<file path="config.mk">
export PLATFORM = ihp-sg13g2
export DESIGN_NAME = rv_opnd_stage
export DESIGN_NICKNAME = d
export VERILOG_FILES = /design/src/rtl/rv_opnd_stage.sv
export SDC_FILE = /design/constraint.sdc
export NUM_CORES = 1
export LEC_CHECK = 0
export ABC_AREA = 1
export BUFFER_PORTS_ARGS = -buffer_cell sg13g2_buf_4
export CAP_MARGIN = 10
export CORE_ASPECT_RATIO = 0.5
export CORE_MARGIN = 20
export CORE_UTILIZATION = 45
export DETAILED_ROUTE_END_ITERATION = 12
export PLACE_DENSITY = 0.7
export RECOVER_POWER = 50
export SLEW_MARGIN = 30
export SYNTH_ARGS = -nofsm -noshare
export SYNTH_HDL_FRONTEND = slang
export SYNTH_SLANG_ARGS = --single-unit
</file>
<file path="constraint.sdc">
create_clock -name clk -period 3.73 [get_ports clk]
set_input_delay 0.746 -clock clk [delete_from_list [all_inputs] [get_ports clk]]
set_output_delay 0.746 -clock clk [all_outputs]
set_load 0.1 [all_outputs]
</file>
<file path="src/rtl/rv_opnd_stage.sv">
// ============================================================================
// rv_opnd_stage : RV64 operand-fetch stage (RF read, EX/MEM/WB bypass, load-use bubble)
// Revision      : 1.0
// ============================================================================
`default_nettype none

module rv_opnd_stage #(
    parameter int XLEN = 64,
    parameter int REGW = 5
) (
    input  logic            clk,
    input  logic            rstn,
    input  logic            flush_i,
    input  logic            id_valid_i,
    output logic            id_ready_o,
    input  logic [REGW-1:0] id_rs1_i,
    input  logic [REGW-1:0] id_rs2_i,
    input  logic [REGW-1:0] id_rd_i,
    input  logic            id_rd_wen_i,
    input  logic            id_is_load_i,
    input  logic [XLEN-1:0] id_pc_i,
    output logic            rf_rd_en_o,
    output logic [REGW-1:0] rf_rd_reg1_o,
    output logic [REGW-1:0] rf_rd_reg2_o,
    input  logic [XLEN-1:0] rf_rd_data1_i,
    input  logic [XLEN-1:0] rf_rd_data2_i,
    input  logic            ex_fwd_en_i,
    input  logic [REGW-1:0] ex_fwd_rd_i,
    input  logic [XLEN-1:0] ex_fwd_data_i,
    input  logic            ex_is_load_i,
    input  logic            mem_fwd_en_i,
    input  logic [REGW-1:0] mem_fwd_rd_i,
    input  logic [XLEN-1:0] mem_fwd_data_i,
    input  logic            wb_en_i,
    input  logic [REGW-1:0] wb_rd_i,
    input  logic [XLEN-1:0] wb_data_i,
    output logic            ex_valid_o,
    input  logic            ex_ready_i,
    output logic [XLEN-1:0] ex_op1_o,
    output logic [XLEN-1:0] ex_op2_o,
    output logic [REGW-1:0] ex_rd_o,
    output logic            ex_rd_wen_o,
    output logic            ex_is_load_o,
    output logic [XLEN-1:0] ex_pc_o
);

    logic            valid_a_q;
    logic [REGW-1:0] a_rs1_q, a_rs2_q, a_rd_q;
    logic            a_rd_wen_q, a_is_load_q;
    logic [XLEN-1:0] a_pc_q;

    logic            snap_en_q;
    logic [REGW-1:0] snap_rd_q;
    logic [XLEN-1:0] snap_data_q;

    logic            ex_valid_q;
    logic [XLEN-1:0] ex_op1_q, ex_op2_q, ex_pc_q;
    logic [REGW-1:0] ex_rd_q;
    logic            ex_rd_wen_q, ex_is_load_q;

    logic            w_out_adv, w_luse, w_a_adv, w_accept;
    logic [XLEN-1:0] op1_d, op2_d;

    // Youngest producer wins; the snapshot stands in for a WB write that landed
    // on the same edge as the RF read and is therefore missing from rf_data.
    function automatic logic [XLEN-1:0] resolve(
        input logic [REGW-1:0] rs,
        input logic [XLEN-1:0] rf_data,
        input logic            ex_en,
        input logic [REGW-1:0] ex_rd,
        input logic [XLEN-1:0] ex_data,
        input logic            ex_ld,
        input logic            mem_en,
        input logic [REGW-1:0] mem_rd,
        input logic [XLEN-1:0] mem_data,
        input logic            wb_en,
        input logic [REGW-1:0] wb_rd,
        input logic [XLEN-1:0] wb_data,
        input logic            sn_en,
        input logic [REGW-1:0] sn_rd,
        input logic [XLEN-1:0] sn_data
    );
        if (rs == '0)                               return '0;
        else if (ex_en && ex_rd == rs && !ex_ld)    return ex_data;
        else if (mem_en && mem_rd == rs)            return mem_data;
        else if (wb_en && wb_rd == rs)              return wb_data;
        else if (sn_en && sn_rd == rs)              return sn_data;
        else                                        return rf_data;
    endfunction

    always_comb begin
        w_out_adv  = !ex_valid_q || ex_ready_i;
        w_luse     = valid_a_q && ex_is_load_i && ex_fwd_en_i && (ex_fwd_rd_i != '0) &&
                     (ex_fwd_rd_i == a_rs1_q || ex_fwd_rd_i == a_rs2_q);
        w_a_adv    = valid_a_q && !w_luse && w_out_adv;
        id_ready_o = !flush_i && (!valid_a_q || w_a_adv);
        w_accept   = id_valid_i && id_ready_o;
        op1_d = resolve(a_rs1_q, rf_rd_data1_i, ex_fwd_en_i, ex_fwd_rd_i, ex_fwd_data_i,
                        ex_is_load_i, mem_fwd_en_i, mem_fwd_rd_i, mem_fwd_data_i,
                        wb_en_i, wb_rd_i, wb_data_i, snap_en_q, snap_rd_q, snap_data_q);
        op2_d = resolve(a_rs2_q, rf_rd_data2_i, ex_fwd_en_i, ex_fwd_rd_i, ex_fwd_data_i,
                        ex_is_load_i, mem_fwd_en_i, mem_fwd_rd_i, mem_fwd_data_i,
                        wb_en_i, wb_rd_i, wb_data_i, snap_en_q, snap_rd_q, snap_data_q);
    end

    // Read the indices slot A will hold after the edge so its data arrives in step.
    assign rf_rd_en_o   = rstn;
    assign rf_rd_reg1_o = !rstn ? '0 : (w_accept ? id_rs1_i : a_rs1_q);
    assign rf_rd_reg2_o = !rstn ? '0 : (w_accept ? id_rs2_i : a_rs2_q);

    always_ff @(posedge clk or negedge rstn) begin
        if (!rstn) begin
            valid_a_q   <= 1'b0;
            a_rs1_q     <= '0;
            a_rs2_q     <= '0;
            a_rd_q      <= '0;
            a_rd_wen_q  <= 1'b0;
            a_is_load_q <= 1'b0;
            a_pc_q      <= '0;
            snap_en_q   <= 1'b0;
            snap_rd_q   <= '0;
            snap_data_q <= '0;
        end else begin
            snap_en_q   <= wb_en_i;
            snap_rd_q   <= wb_rd_i;
            snap_data_q <= wb_data_i;
            if (flush_i) begin
                valid_a_q <= 1'b0;
            end else if (w_accept) begin
                valid_a_q   <= 1'b1;
                a_rs1_q     <= id_rs1_i;
                a_rs2_q     <= id_rs2_i;
                a_rd_q      <= id_rd_i;
                a_rd_wen_q  <= id_rd_wen_i;
                a_is_load_q <= id_is_load_i;
                a_pc_q      <= id_pc_i;
            end else if (w_a_adv) begin
                valid_a_q <= 1'b0;
            end
        end
    end

    always_ff @(posedge clk or negedge rstn) begin
        if (!rstn) begin
            ex_valid_q   <= 1'b0;
            ex_op1_q     <= '0;
            ex_op2_q     <= '0;
            ex_rd_q      <= '0;
            ex_rd_wen_q  <= 1'b0;
            ex_is_load_q <= 1'b0;
            ex_pc_q      <= '0;
        end else if (flush_i) begin
            ex_valid_q <= 1'b0;
        end else if (w_a_adv) begin
            ex_valid_q   <= 1'b1;
            ex_op1_q     <= op1_d;
            ex_op2_q     <= op2_d;
            ex_rd_q      <= a_rd_q;
            ex_rd_wen_q  <= a_rd_wen_q;
            ex_is_load_q <= a_is_load_q;
            ex_pc_q      <= a_pc_q;
        end else if (w_out_adv) begin
            ex_valid_q <= 1'b0;
        end
    end

    assign ex_valid_o   = ex_valid_q;
    assign ex_op1_o     = ex_op1_q;
    assign ex_op2_o     = ex_op2_q;
    assign ex_rd_o      = ex_rd_q;
    assign ex_rd_wen_o  = ex_rd_wen_q;
    assign ex_is_load_o = ex_is_load_q;
    assign ex_pc_o      = ex_pc_q;

endmodule

`default_nettype wire

</file>
## Word-level counts from Yosys, hierarchy flattened

Cells that the tools add are included.

| storage, ports and cells | value |
|---|---|
| flip-flop bits (word level) | 352 |
| latch bits | 0 |
| bits in writable memories | 0 |
| bits in read-only memories | 0 |
| input bits | 425 |
| output and inout port bits | 212 |
| logic and storage cells | 79 |
| memories kept | 0 |

| operators by class | value |
|---|---|
| add/subtract/negate cells | 0 |
| multipliers | 0 |
| div/mod/pow operators | 0 |
| order comparisons | 0 |
| eq/ne operators | 8 |
| shift-type cells | 0 |
| muxes and demuxes | 20 |
| bitwise logic cells | 1 |
| reductions and logical operators | 33 |

Operators by type and width:

| cell | count |
|---|---|
| two-way mux 64 bit | 10 |
| == test 5 bit | 8 |
| two-way mux 5 bit | 4 |
| logical AND 1 bit | 18 |
| zero test 5 bit | 2 |
| two-way mux 1 bit | 6 |
| nonzero test 3 bit | 2 |
| zero test 1 bit | 5 |
| nonzero test 5 bit | 1 |
| AND reduction 2 bit | 2 |
| logical OR 1 bit | 3 |
| inverter 1 bit | 1 |

## Logic depth before layout (Yosys ltp)

Gate-level depths: netlist of run 1.

| depth | value |
|---|---|
| depth after elaboration | 12 |
| depth in mapped cells | 15 |
| depth with buffers taken out | 12 |

## Worst setup path after synthesis of run 1

No wires, ideal clock.

| path | value |
|---|---|
| kind | in2out |
| start | input port ex_fwd_rd_i[3] |
| end | output port rf_rd_reg1_o[4] |
| arrival | 1.873 ns |
| data required time | 2.984 ns |
| slack | 1.111 ns |
| stages on the path | 11 |
| buffers on the path | 2 |
| path through | nor4_1 a21oi_2 nand2_2 nand2_2 nand2_2 nand3_1 buf_8 buf_16 nand2_2 nand2_2 nor2b_2 |

| on the way | value |
|---|---|
| word-level cells in the longest chain between the ends | 11 |
| elaborated cells on any way between the ends | 14 |
| those cells by class | eq/ne (2); mux (2); reduce/logical (10) |

Ends and longest elaborated chain:

| element | RTL line | text |
|---|---|---|
| from (decl) | 28 | `input logic [REGW-1:0] ex_fwd_rd_i,` |
| == test 5 bit or nonzero test 5 bit (tied branches) | 94, 93 |  |
| logical OR 1 bit or logical AND 1 bit (tied branches) | 94, 93 |  |
| logical AND 1 bit (*) | 93 | `w_luse = valid_a_q && ex_is_load_i && ex_fwd_en_i && (ex_fwd_rd_i != '0) &&` |
| zero test 1 bit (*) | 95 | `w_a_adv = valid_a_q && !w_luse && w_out_adv;` |
| logical AND 1 bit (*) (2 in a row) | 95 |  |
| logical OR 1 bit (*) | 96 | `id_ready_o = !flush_i && (!valid_a_q \|\| w_a_adv);` |
| logical AND 1 bit (*) | 96 |  |
| logical AND 1 bit (*) | 97 | `w_accept = id_valid_i && id_ready_o;` |
| two-way mux 5 bit (*) | -- |  |
| two-way mux 5 bit (*) | 108 | `assign rf_rd_reg1_o = !rstn ? '0 : (w_accept ? id_rs1_i : a_rs1_q);` |
| to (decl) | 23 | `output logic [REGW-1:0] rf_rd_reg1_o,` |

Mark *: on every way between the ends. The rest lies on a longest branch, timed or not.

## Worst setup path in the final report of run 1

| path | value |
|---|---|
| start | input port ex_fwd_rd_i[3] |
| end | output port rf_rd_reg2_o[0] |

| on the way | value |
|---|---|
| word-level cells in the longest chain between the ends | 11 |
| elaborated cells on any way between the ends | 14 |
| those cells by class | eq/ne (2); mux (2); reduce/logical (10) |

Ends and longest elaborated chain:

| element | RTL line | text |
|---|---|---|
| == test 5 bit or nonzero test 5 bit (tied branches) | 94, 93 |  |
| logical OR 1 bit or logical AND 1 bit (tied branches) | 94, 93 |  |
| logical AND 1 bit (*) | 93 |  |
| zero test 1 bit (*) | 95 |  |
| logical AND 1 bit (*) (2 in a row) | 95 |  |
| logical OR 1 bit (*) | 96 |  |
| logical AND 1 bit (*) | 96 |  |
| logical AND 1 bit (*) | 97 |  |
| two-way mux 5 bit (*) | -- |  |
| two-way mux 5 bit (*) | 109 | `assign rf_rd_reg2_o = !rstn ? '0 : (w_accept ? id_rs2_i : a_rs2_q);` |
| to (decl) | 24 | `output logic [REGW-1:0] rf_rd_reg2_o,` |

Marks and branches as above.

==> results.toml, run 1 <==
[placement]
hpwl_um = 93290
port_buffers = 636
postPlaceCellArea_um2 = 45740
place.gp.congestion = 0.5383

[synthesis]
yosys.area_share.simple_pct = 29.41
syn_nets = 2979
netlist.area_leader.share_pct = 45.82
ys_warn_count = 1
yosysTopAreaCell = "dfrbpq_1"
yosysSeqAreaShare_pct = 45.82
synth_compound_area_share_pct = 7.612
avgSynthCellArea_um2 = 14.74
synthDistinctLibCells = 30
synth_comb_area_leader = "simple AND/OR/NAND/NOR gates"
yosys-mux-area-fraction_pct = 3.423
synth_area_um2 = 37640
ys_ff_latch = 352
ys_top_cells_by_area = "dfrbpq_1, nand2_1, nand3_1, o21ai_1, buf_8"
synth_xor_area_share_pct = 1.080
postSynthCellCount = 2554

[timing]
setup_viol_count_final = 0
worst_pin_slew_ps = 911.0
hold_viol = 0
fmax_mhz = 330.6
grt_setup_unrepaired = "no"
relSlewSlack_pct = 63.67
holdWs_ps = 285.1
post-route-period-util_pct = 81.09
finalSetupTns_ps = 0
fin_crit_ps = 3025
drv_fanout = 1
finClkSkew_ps = 10.60
slew_violations = 0

[route]
via_per_inst = 6.065
first_iter_violations = 1353
drc = 0
ant_nets = 0
routed_wl_um = 111200
vias = 20470
drt_first_pass_iters = 5
avgRoutedWirePerCell_um = 32.95

[worst_setup_path]
cp.required_ps = 2980
cp_top_family = "simple AND/OR/NAND/NOR gates"
cp.arrival_ps = 2280
r2r-start = "a_rs2_q[1]$_DFFE_PN0N_"
slowest_delay_ps = 320
worstSetupEndpointType = "output pin"
cpMaxStageDelayCell = "nand3_1"
crit_chain = "buf_4 > nor4_1 > a21oi_2 > nand2_2 > nand2_1 > nand2_1 > nand3_1 > buf_1 > nand2_2 > nand2_2 > nor2b_2 > buf_4"
cp-start-kind = "input pin"
crit_fanout = 7
crit_top_cell = "nand2_2"
crit_type = "in2out"
crit_start = "ex_fwd_rd_i[3]"
crit_buf_inv = 3

[clock_network]
cts_root_buf = "buf_16"
cts_resized = 0
clock-sinks = 352
cts_buffers = 53
cts_hold_buf = 0
cts_tree = "built"
clkLatencyLatePin_ps = 280
clockBufferDepth = 3
clk_pin_slew_ps = 20
postCtsSetupRepairBufs = 0
htree_levels = 3

[finish]
layout_common_cells = "nand2_1, buf_1, nand3_1"
stdcell_area_um2 = 46410
layout-drive-gt1-share_pct = 14.52
layout_commonest_cell = "nand2_1"
nets = 3797
syn_to_final_growth_pct = 23.31

[pwr]
p_per_area_nw_per_um2 = 291.9
irDropWorstVdd_uv = 7883
power_leakage_nw = 2519

[status]
status = "finished with violations"
failed_checks = "fanout limit"

[floorplan]
coreArea_um2 = 81830
die_y_um = 244.5
fp-row-count = 53
fp.dieW_um = 449.0
tapCellCount = 0
io_pins = 637
initial_core_util_pct = 45.99
dieArea_um2 = 109800

[min_path]
hold_path.class = "reg2reg"
min_from = "a_pc_q[35]$_DFFE_PN0P_"

[grt]
grt_pass1_wl_um = 159100
grt-ovfl-total = 0
grt_max_degree = 9
grt_pass1_vias = 20380
track_usage_pct = 12.66
antenna_found_initial = 0

[run]
drv_cap = 0
state kept, by name, indices dropped and copies added, names as in the netlist, 64 cells and up:
signal,cells
a_pc_q,64
ex_op1_o,64
ex_op2_o,64
ex_pc_o,64
snap_data_q,64
per-layer routing:
layer	wire length, um	global-route usage (%)
Metal3	41310	17.13
Metal5	16	0
Metal4	6451	0.9801
Metal2	63420	34.70
final timing paths:
| kind | slack, ps | depth (start not counted) | end |
|---|---|---|---|
| worst max-delay path | 710 | 12 | rf_rd_reg2_o[0] |
| worst max register to register | 1010 | 17 | a_pc_q[47]$_DFFE_PN0P_ |
| max in group asynchronous | 1360 | 7 | ex_op2_o[46]$_DFFE_PN0P_ |
| worst min-delay path | 290 | 2 | a_pc_q[35]$_DFFE_PN0P_ |
| min in group asynchronous | 970 | 1 | valid_a_q$_DFFE_PN0P_ |
| worst min register to register | 290 | 2 | a_pc_q[35]$_DFFE_PN0P_ |
worst min-delay path: cells and delay by family (launching register included):
family	cells	cell delay, ps
simple gates	1	40
flops	1	170
compound gates	1	40
final cells by class:
cell class                 instances  area, um^2
clock buffer                      57        2586
sequential                       352       17240
antenna                            1       5.443
fill                            4590       35430
multi-input combinational       1778       15620
inverter                         227        1268
timing repair buffer             960        9685
logic make-up after synthesis:
family,Yosys count
simple gates,1364
buf+inv,424
mux,71
xor+xnor,28
flops,352
compound gates,315
metrics by stage:
step                setup slack, ps  util (%)  power (mW)  std cells
finish                        705.4     56.71       13.55       3375
global route                  470.3     56.70       13.96       3374
global placement              779.8     55.90       10.61       3317
detailed placement            629.5     55.90       10.65       3317
CTS                           819.5     59.06       14.04       3374
floorplan                      1111         -       9.283       2554
where the power goes:
| part | internal (mW) | switching [mW] | total (mW) |
|---|---|---|---|
| Combinational | 0.841 | 2.98 | 3.82 |
| Clock | 2.22 | 1.16 | 3.39 |
| Sequential | 6.05 | 0.290 | 6.34 |
| Total | 9.11 | 4.43 | 13.5 |
Yosys cell counts:
master,instances
mux2_1,71
nor2b_2,12
nor4_2,2
buf_2,64
a21oi_2,1
inv_4,5
nor2b_1,1
and2_1,1
a22oi_1,1
buf_4,49
nor3_1,5
nand2_2,28
inv_1,219
nand3_1,398
dfrbpq_1,352
buf_1,5
nor2_2,4
nand4_1,11
a21oi_1,125
xnor2_1,10
nor3_2,5
nand2b_1,74
inv_2,3
buf_16,14
nor4_1,1
buf_8,65
xor2_1,18
nand2_1,672
o21ai_1,188
nor2_1,150
Power figures use the tool's default switching activity.
==> run 2: changes to the inputs <==
ABC_AREA = 0   (was 1)
PLACE_DENSITY = 0.74   (was 0.7)
clock period = 2.6 ns   (was 3.73 ns; I/O delays follow)
==> results.toml, run 2 <==
[synthesis]
yosysSeqAreaShare_pct = 47.39
ys_top_cells_by_area = "dfrbpq_1, mux2_1, o21ai_1, a221oi_1, buf_8"
synthDistinctLibCells = 32
avgSynthCellArea_um2 = 18.41
synth.most_common_cell = "dfrbpq_1"
netlist.area_leader.share_pct = 47.39
ys_ff_latch = 352
synth_area_um2 = 36390
synth_common_cells = "dfrbpq_1, o21ai_1, a21oi_1"
postSynthCellCount = 1977
yosysTopAreaCell = "dfrbpq_1"
ys_warn_count = 1
syn_nets = 2402
synth_top_flop_cell = "dfrbpq_1"

[route]
wirelength_metal2_um = 61020
vias = 19180
ant_nets = 0
first_iter_violations = 1738
routed_wl_um = 110800
drt_first_pass_iters = 5
metal3_length_um = 39730
avgRoutedWirePerCell_um = 39.30
drc = 0
via_per_inst = 6.807
dr_wl_metal4_um = 9899

[timing]
finalSetupTns_ps = 0
post-route-period-util_pct = 92.13
layout_setup_ws_ps = 204.6
slew_violations = 0
fmax_mhz = 417.5
fin_crit_ps = 2395
holdWs_ps = 281.1
finClkSkew_ps = 11.70
worst_pin_slew_ps = 587.6
relSlewSlack_pct = 76.57
grt_setup_unrepaired = "no"
drv_fanout = 0
setup_viol_count_final = 0
hold_viol = 0

[finish]
layout_common_cells = "buf_1, buf_4, dfrbpq_1"
multi_input_area_um2 = 14430
diodes = 0
stdcell_area_um2 = 45140
fin_util_pct = 57.17
nets = 3241
syn_to_final_growth_pct = 24.06
layout_commonest_cell = "buf_1"
layout-drive-gt1-share_pct = 16.93
fillers = 4179
seq_area_um2 = 17250
stdcell_count = 2818

[worst_setup_path]
slowest_delay_ps = 320
cp.arrival_ps = 1880
worstSetupEndpointType = "output pin"
crit_type = "reg2out"
crit_buf_inv = 2
cp-start-kind = "flip-flop"
crit_fanout = 8
cpMaxStageDelayCell = "dfrbpq_1"
cp_top_family = "buffers and inverters"
cp.required_ps = 2080
crit_chain = "xnor2_1 > and3_1 > a22oi_1 > a21o_1 > buf_2 > mux2_1 > and2_1 > buf_4"

[grt]
antenna_found_initial = 1
track_usage_pct = 12.97
grt_pass1_vias = 19050
grt_max_degree = 9
grt_pass1_wl_um = 157200
grt-ovfl-total = 0

[placement]
dpl_worst_slack_ps = 234.6
dp.cells = 2761
hpwl_um = 92600
place.gp.congestion = 0.5555
port_buffers = 636
postPlaceCellArea_um2 = 44300

[run]
drv_cap = 0

[floorplan]
fp-row-count = 52
fp.dieW_um = 442.2
coreArea_um2 = 78970
dieArea_um2 = 106600
tapCellCount = 0
die_y_um = 241.1
io_pins = 637
initial_core_util_pct = 46.08

[clock_network]
cts_tree = "built"
cts_hold_buf = 0
htree_levels = 3
clock-sinks = 352
cts_root_buf = "buf_16"
clk_pin_slew_ps = 20
clkLatencyLatePin_ps = 280
cts_buffers = 53
clockBufferDepth = 3

[pwr]
p_per_area_nw_per_um2 = 439.9
power.total_mw = 19.86
power_leakage_nw = 2469
irDropWorstVdd_uv = 6673

[status]
status = "completed"

[min_path]
hold_path.class = "reg2reg"
run 2: cell types whose count changed after synthesis, sizes merged, moves of 9 or more:
cell and delta:
a21o +114, a21oi +55, a221oi +136, and2 +136
buf +9, inv -102, mux2 +81, nand2 -625
nand2b -56, nand3 -266, nor2 -148, nor2b -11
o21ai +74, xor2 +9
run 2: final timing paths:
check | to | cells past startpoint | startpoint | slack (ps)
max | rf_rd_reg1_o[2] | 8 | a_rs2_q[3]$_DFFE_PN0N_ | 200
min | ex_op1_o[18]$_DFFE_PN0P_ | 2 | ex_op1_o[18]$_DFFE_PN0P_ | 280
max reg2reg | a_pc_q[24]$_DFFE_PN0P_ | 9 | a_rs2_q[3]$_DFFE_PN0N_ | 480
min reg2reg | ex_op1_o[18]$_DFFE_PN0P_ | 2 | ex_op1_o[18]$_DFFE_PN0P_ | 280
max in group asynchronous | ex_op1_o[24]$_DFFE_PN0P_ | 5 | rstn | 780
min in group asynchronous | ex_op1_o[53]$_DFFE_PN0P_ | 2 | rstn | 810
run 2: layout make-up:
| type | instances | share of cell area (%) |
|---|---|---|
| timing repair buffer | 990 | 22.59 |
| multi-input combinational | 1294 | 31.97 |
| inverter | 125 | 1.507 |
| clock buffer | 57 | 5.727 |
| sequential | 352 | 38.20 |
run 2: kinds of logic (layout without fill, tap and decap cells):
logic type | after synthesis | in the layout | share of synthesized area, %
AO/OA/AOI/OAI | 694 | 694 | 20.48
XOR/XNOR | 40 | 40 | 1.596
buffers and inverters | 331 | 1172 | 12.94
flip-flops | 352 | 352 | 47.39
multiplexers | 152 | 152 | 7.584
AND/OR/NAND/NOR | 408 | 408 | 10.01
run 2: routing by layer:
| layer | track usage (%) | vias to the layer above | share of wire [%] |
|---|---|---|---|
| Metal1 | - | 9021 | - |
| Metal4 | 1.631 | 23 | 8.9 |
| Metal2 | 35.38 | 9044 | 55 |
| Metal5 | 0.009497 | - | 0.095 |
| Metal3 | 17.06 | 1093 | 36 |
run 2: report_power, final:
part / switching, mW / internal (mW)
Clock: 1.69 / 3.19
Sequential: 0.429 / 8.72
Combinational: 4.39 / 1.44
run 2: timing repair:
action	in CTS	in global routing
endpoints found under the setup margin	0	2
resized for setup	0	1
setup buffers	0	0
run 2: worst register-to-register path, stage delays in order, from the launching register on:
cell,delay (ps)
dfrbpq_1,320
xnor2_1,160
and3_1,120
a22oi_1,100
a21o_1,210
buf_1,200
buf_1,220
buf_1,210
buf_1,250
mux2_1,210
==> run 3: changes to the inputs <==
CELL_PAD_IN_SITES_DETAIL_PLACEMENT = 1   (was unset)
CELL_PAD_IN_SITES_GLOBAL_PLACEMENT = 2   (was unset)
CORE_UTILIZATION = 32   (was 45)
PLACE_DENSITY = unset   (was 0.74)
PLACE_DENSITY_LB_ADDON = 0.1   (was unset)
==> results.toml, run 3 (same netlist as run 2, synthesis figures left out) <==
[status]
status = "completed"

[grt]
grt_max_degree = 9
grt_pass1_wl_um = 175200
track_usage_pct = 10.99
grt-ovfl-total = 0
antenna_found_initial = 5
grt_pass1_vias = 19750

[route]
via_per_inst = 6.377
routed_wl_um = 126500
ant_nets = 0
first_iter_violations = 910
drc = 0
vias = 18100
avgRoutedWirePerCell_um = 44.57
drt_first_pass_iters = 4

[floorplan]
fp-row-count = 62
die_y_um = 278.4
dieArea_um2 = 143900
io_pins = 637
coreArea_um2 = 111700
tapCellCount = 0
initial_core_util_pct = 32.57
fp.dieW_um = 516.9

[timing]
finalSetupTns_ps = 0
relSlewSlack_pct = 78.75
grt_setup_unrepaired = "no"
slew_violations = 0
holdWs_ps = 279.1
setup_viol_count_final = 0
worst_pin_slew_ps = 532.7
drv_fanout = 0
post-route-period-util_pct = 92.64
finClkSkew_ps = 6.487
fin_crit_ps = 2409
fmax_mhz = 415.2
hold_viol = 0

[pwr]
p_sw_mw = 6.645
pwr-share-seq_pct = 45.5
p_per_area_nw_per_um2 = 439.9
power.total_mw = 20.07
intPower_mw = 13.42
p_clk_share_pct = 24.7
power_leakage_nw = 4237
p_sw_share_pct = 33.11
irDropWorstVdd_uv = 7560
power_frac_comb_pct = 29.8

[worst_setup_path]
crit_type = "reg2out"
cp-start-kind = "flip-flop"
cp.arrival_ps = 1890
cp.required_ps = 2080
worstSetupEndpointType = "output pin"
crit_fanout = 7

[clock_network]
htree_levels = 3
clk_pin_slew_ps = 30
cts_resized = 0
cts_hold_buf = 0
postCtsSetupRepairBufs = 0
clkLatencyLatePin_ps = 290
cts_root_buf = "buf_16"
cts_buffers = 53
cts_tree = "built"
clock-sinks = 352
clockBufferDepth = 3

[finish]
layout-drive-gt1-share_pct = 18.69
layout_commonest_cell = "buf_1"
syn_to_final_growth_pct = 25.38
nets = 3259
fillers = 7649
layout_common_cells = "buf_1, buf_4, dfrbpq_1"
stdcell_area_um2 = 45620

[placement]
place.gp.congestion = 0.5145
hpwl_um = 106100
port_buffers = 636
postPlaceCellArea_um2 = 44720

[min_path]
hold_path.class = "reg2reg"

[run]
drv_cap = 0
-- run 3: changes by cell type in the layout (fill, tap and decap cells not counted), sizes merged --
cell	delta
buf	+24
antennanp	+2
dlygate4sd2	-6
-- run 3: final timing paths --
path / startpoint / to / slack [ps] / cells after the start
worst max-delay path: a_rs2_q[3]$_DFFE_PN0N_ / rf_rd_reg2_o[1] / 190 / 8
worst min-delay path: ex_op2_o[39]$_DFFE_PN0P_ / ex_op2_o[39]$_DFFE_PN0P_ / 280 / 2
worst max register to register: a_rs2_q[3]$_DFFE_PN0N_ / ex_op2_o[21]$_DFFE_PN0P_ / 600 / 10
worst min register to register: ex_op2_o[39]$_DFFE_PN0P_ / ex_op2_o[39]$_DFFE_PN0P_ / 280 / 2
max in group asynchronous: rstn / a_pc_q[29]$_DFFE_PN0P_ / 660 / 6
min in group asynchronous: rstn / a_rs2_q[1]$_DFFE_PN0N_ / 880 / 2
-- run 3: stage by stage --
stage               worst slack, ps  util (%)  cells
floorplan                     371.8         -   1977
global placement              189.1     40.03   2779
detailed placement            183.3     40.03   2779
CTS                           128.9     42.34   2836
global route                  4.702     40.84   2838
finish                        191.5     40.84   2838
-- run 3: critical path: stages (launching register included) --
cell	delay, ps
dfrbpq_1	320
xnor2_1	170
and3_1	160
a22oi_1	80
a21o_1	210
buf_1	210
mux2_1	180
and2_1	100
buf_4	170
-- run 3: power by group through the flow --
| stage | clock (mW) | combinational (mW) | sequential, mW |
|---|---|---|---|
| after global routing | 5.22 | 6.27 | 9.23 |
| after floorplan | 0 | 1.63 | 12.0 |
| after CTS | 5.01 | 6.56 | 9.19 |
| final | 4.96 | 5.98 | 9.13 |
| after global placement | 0 | 6.51 | 9.24 |
| after detailed placement | 0 | 6.54 | 9.23 |
-- run 3: layer usage --
metal | wire length [um] | up-vias | global-route usage, %
Metal5 | 79 | - | 0
Metal4 | 2270 | 6 | 0.1545
Metal3 | 52940 | 303 | 16.83
Metal2 | 71190 | 8719 | 28.11
Metal1 | - | 9071 | -
-- run 3: area by class of cell --
type                       instances  area (um^2)  share of cell area, %
antenna                            2        10.89                0.02386
clock buffer                      57         2586                  5.667
inverter                         125        680.4                  1.491
multi-input combinational       1294        14430                  31.64
sequential                       352        17240                  37.80
timing repair buffer            1008        10670                  23.38
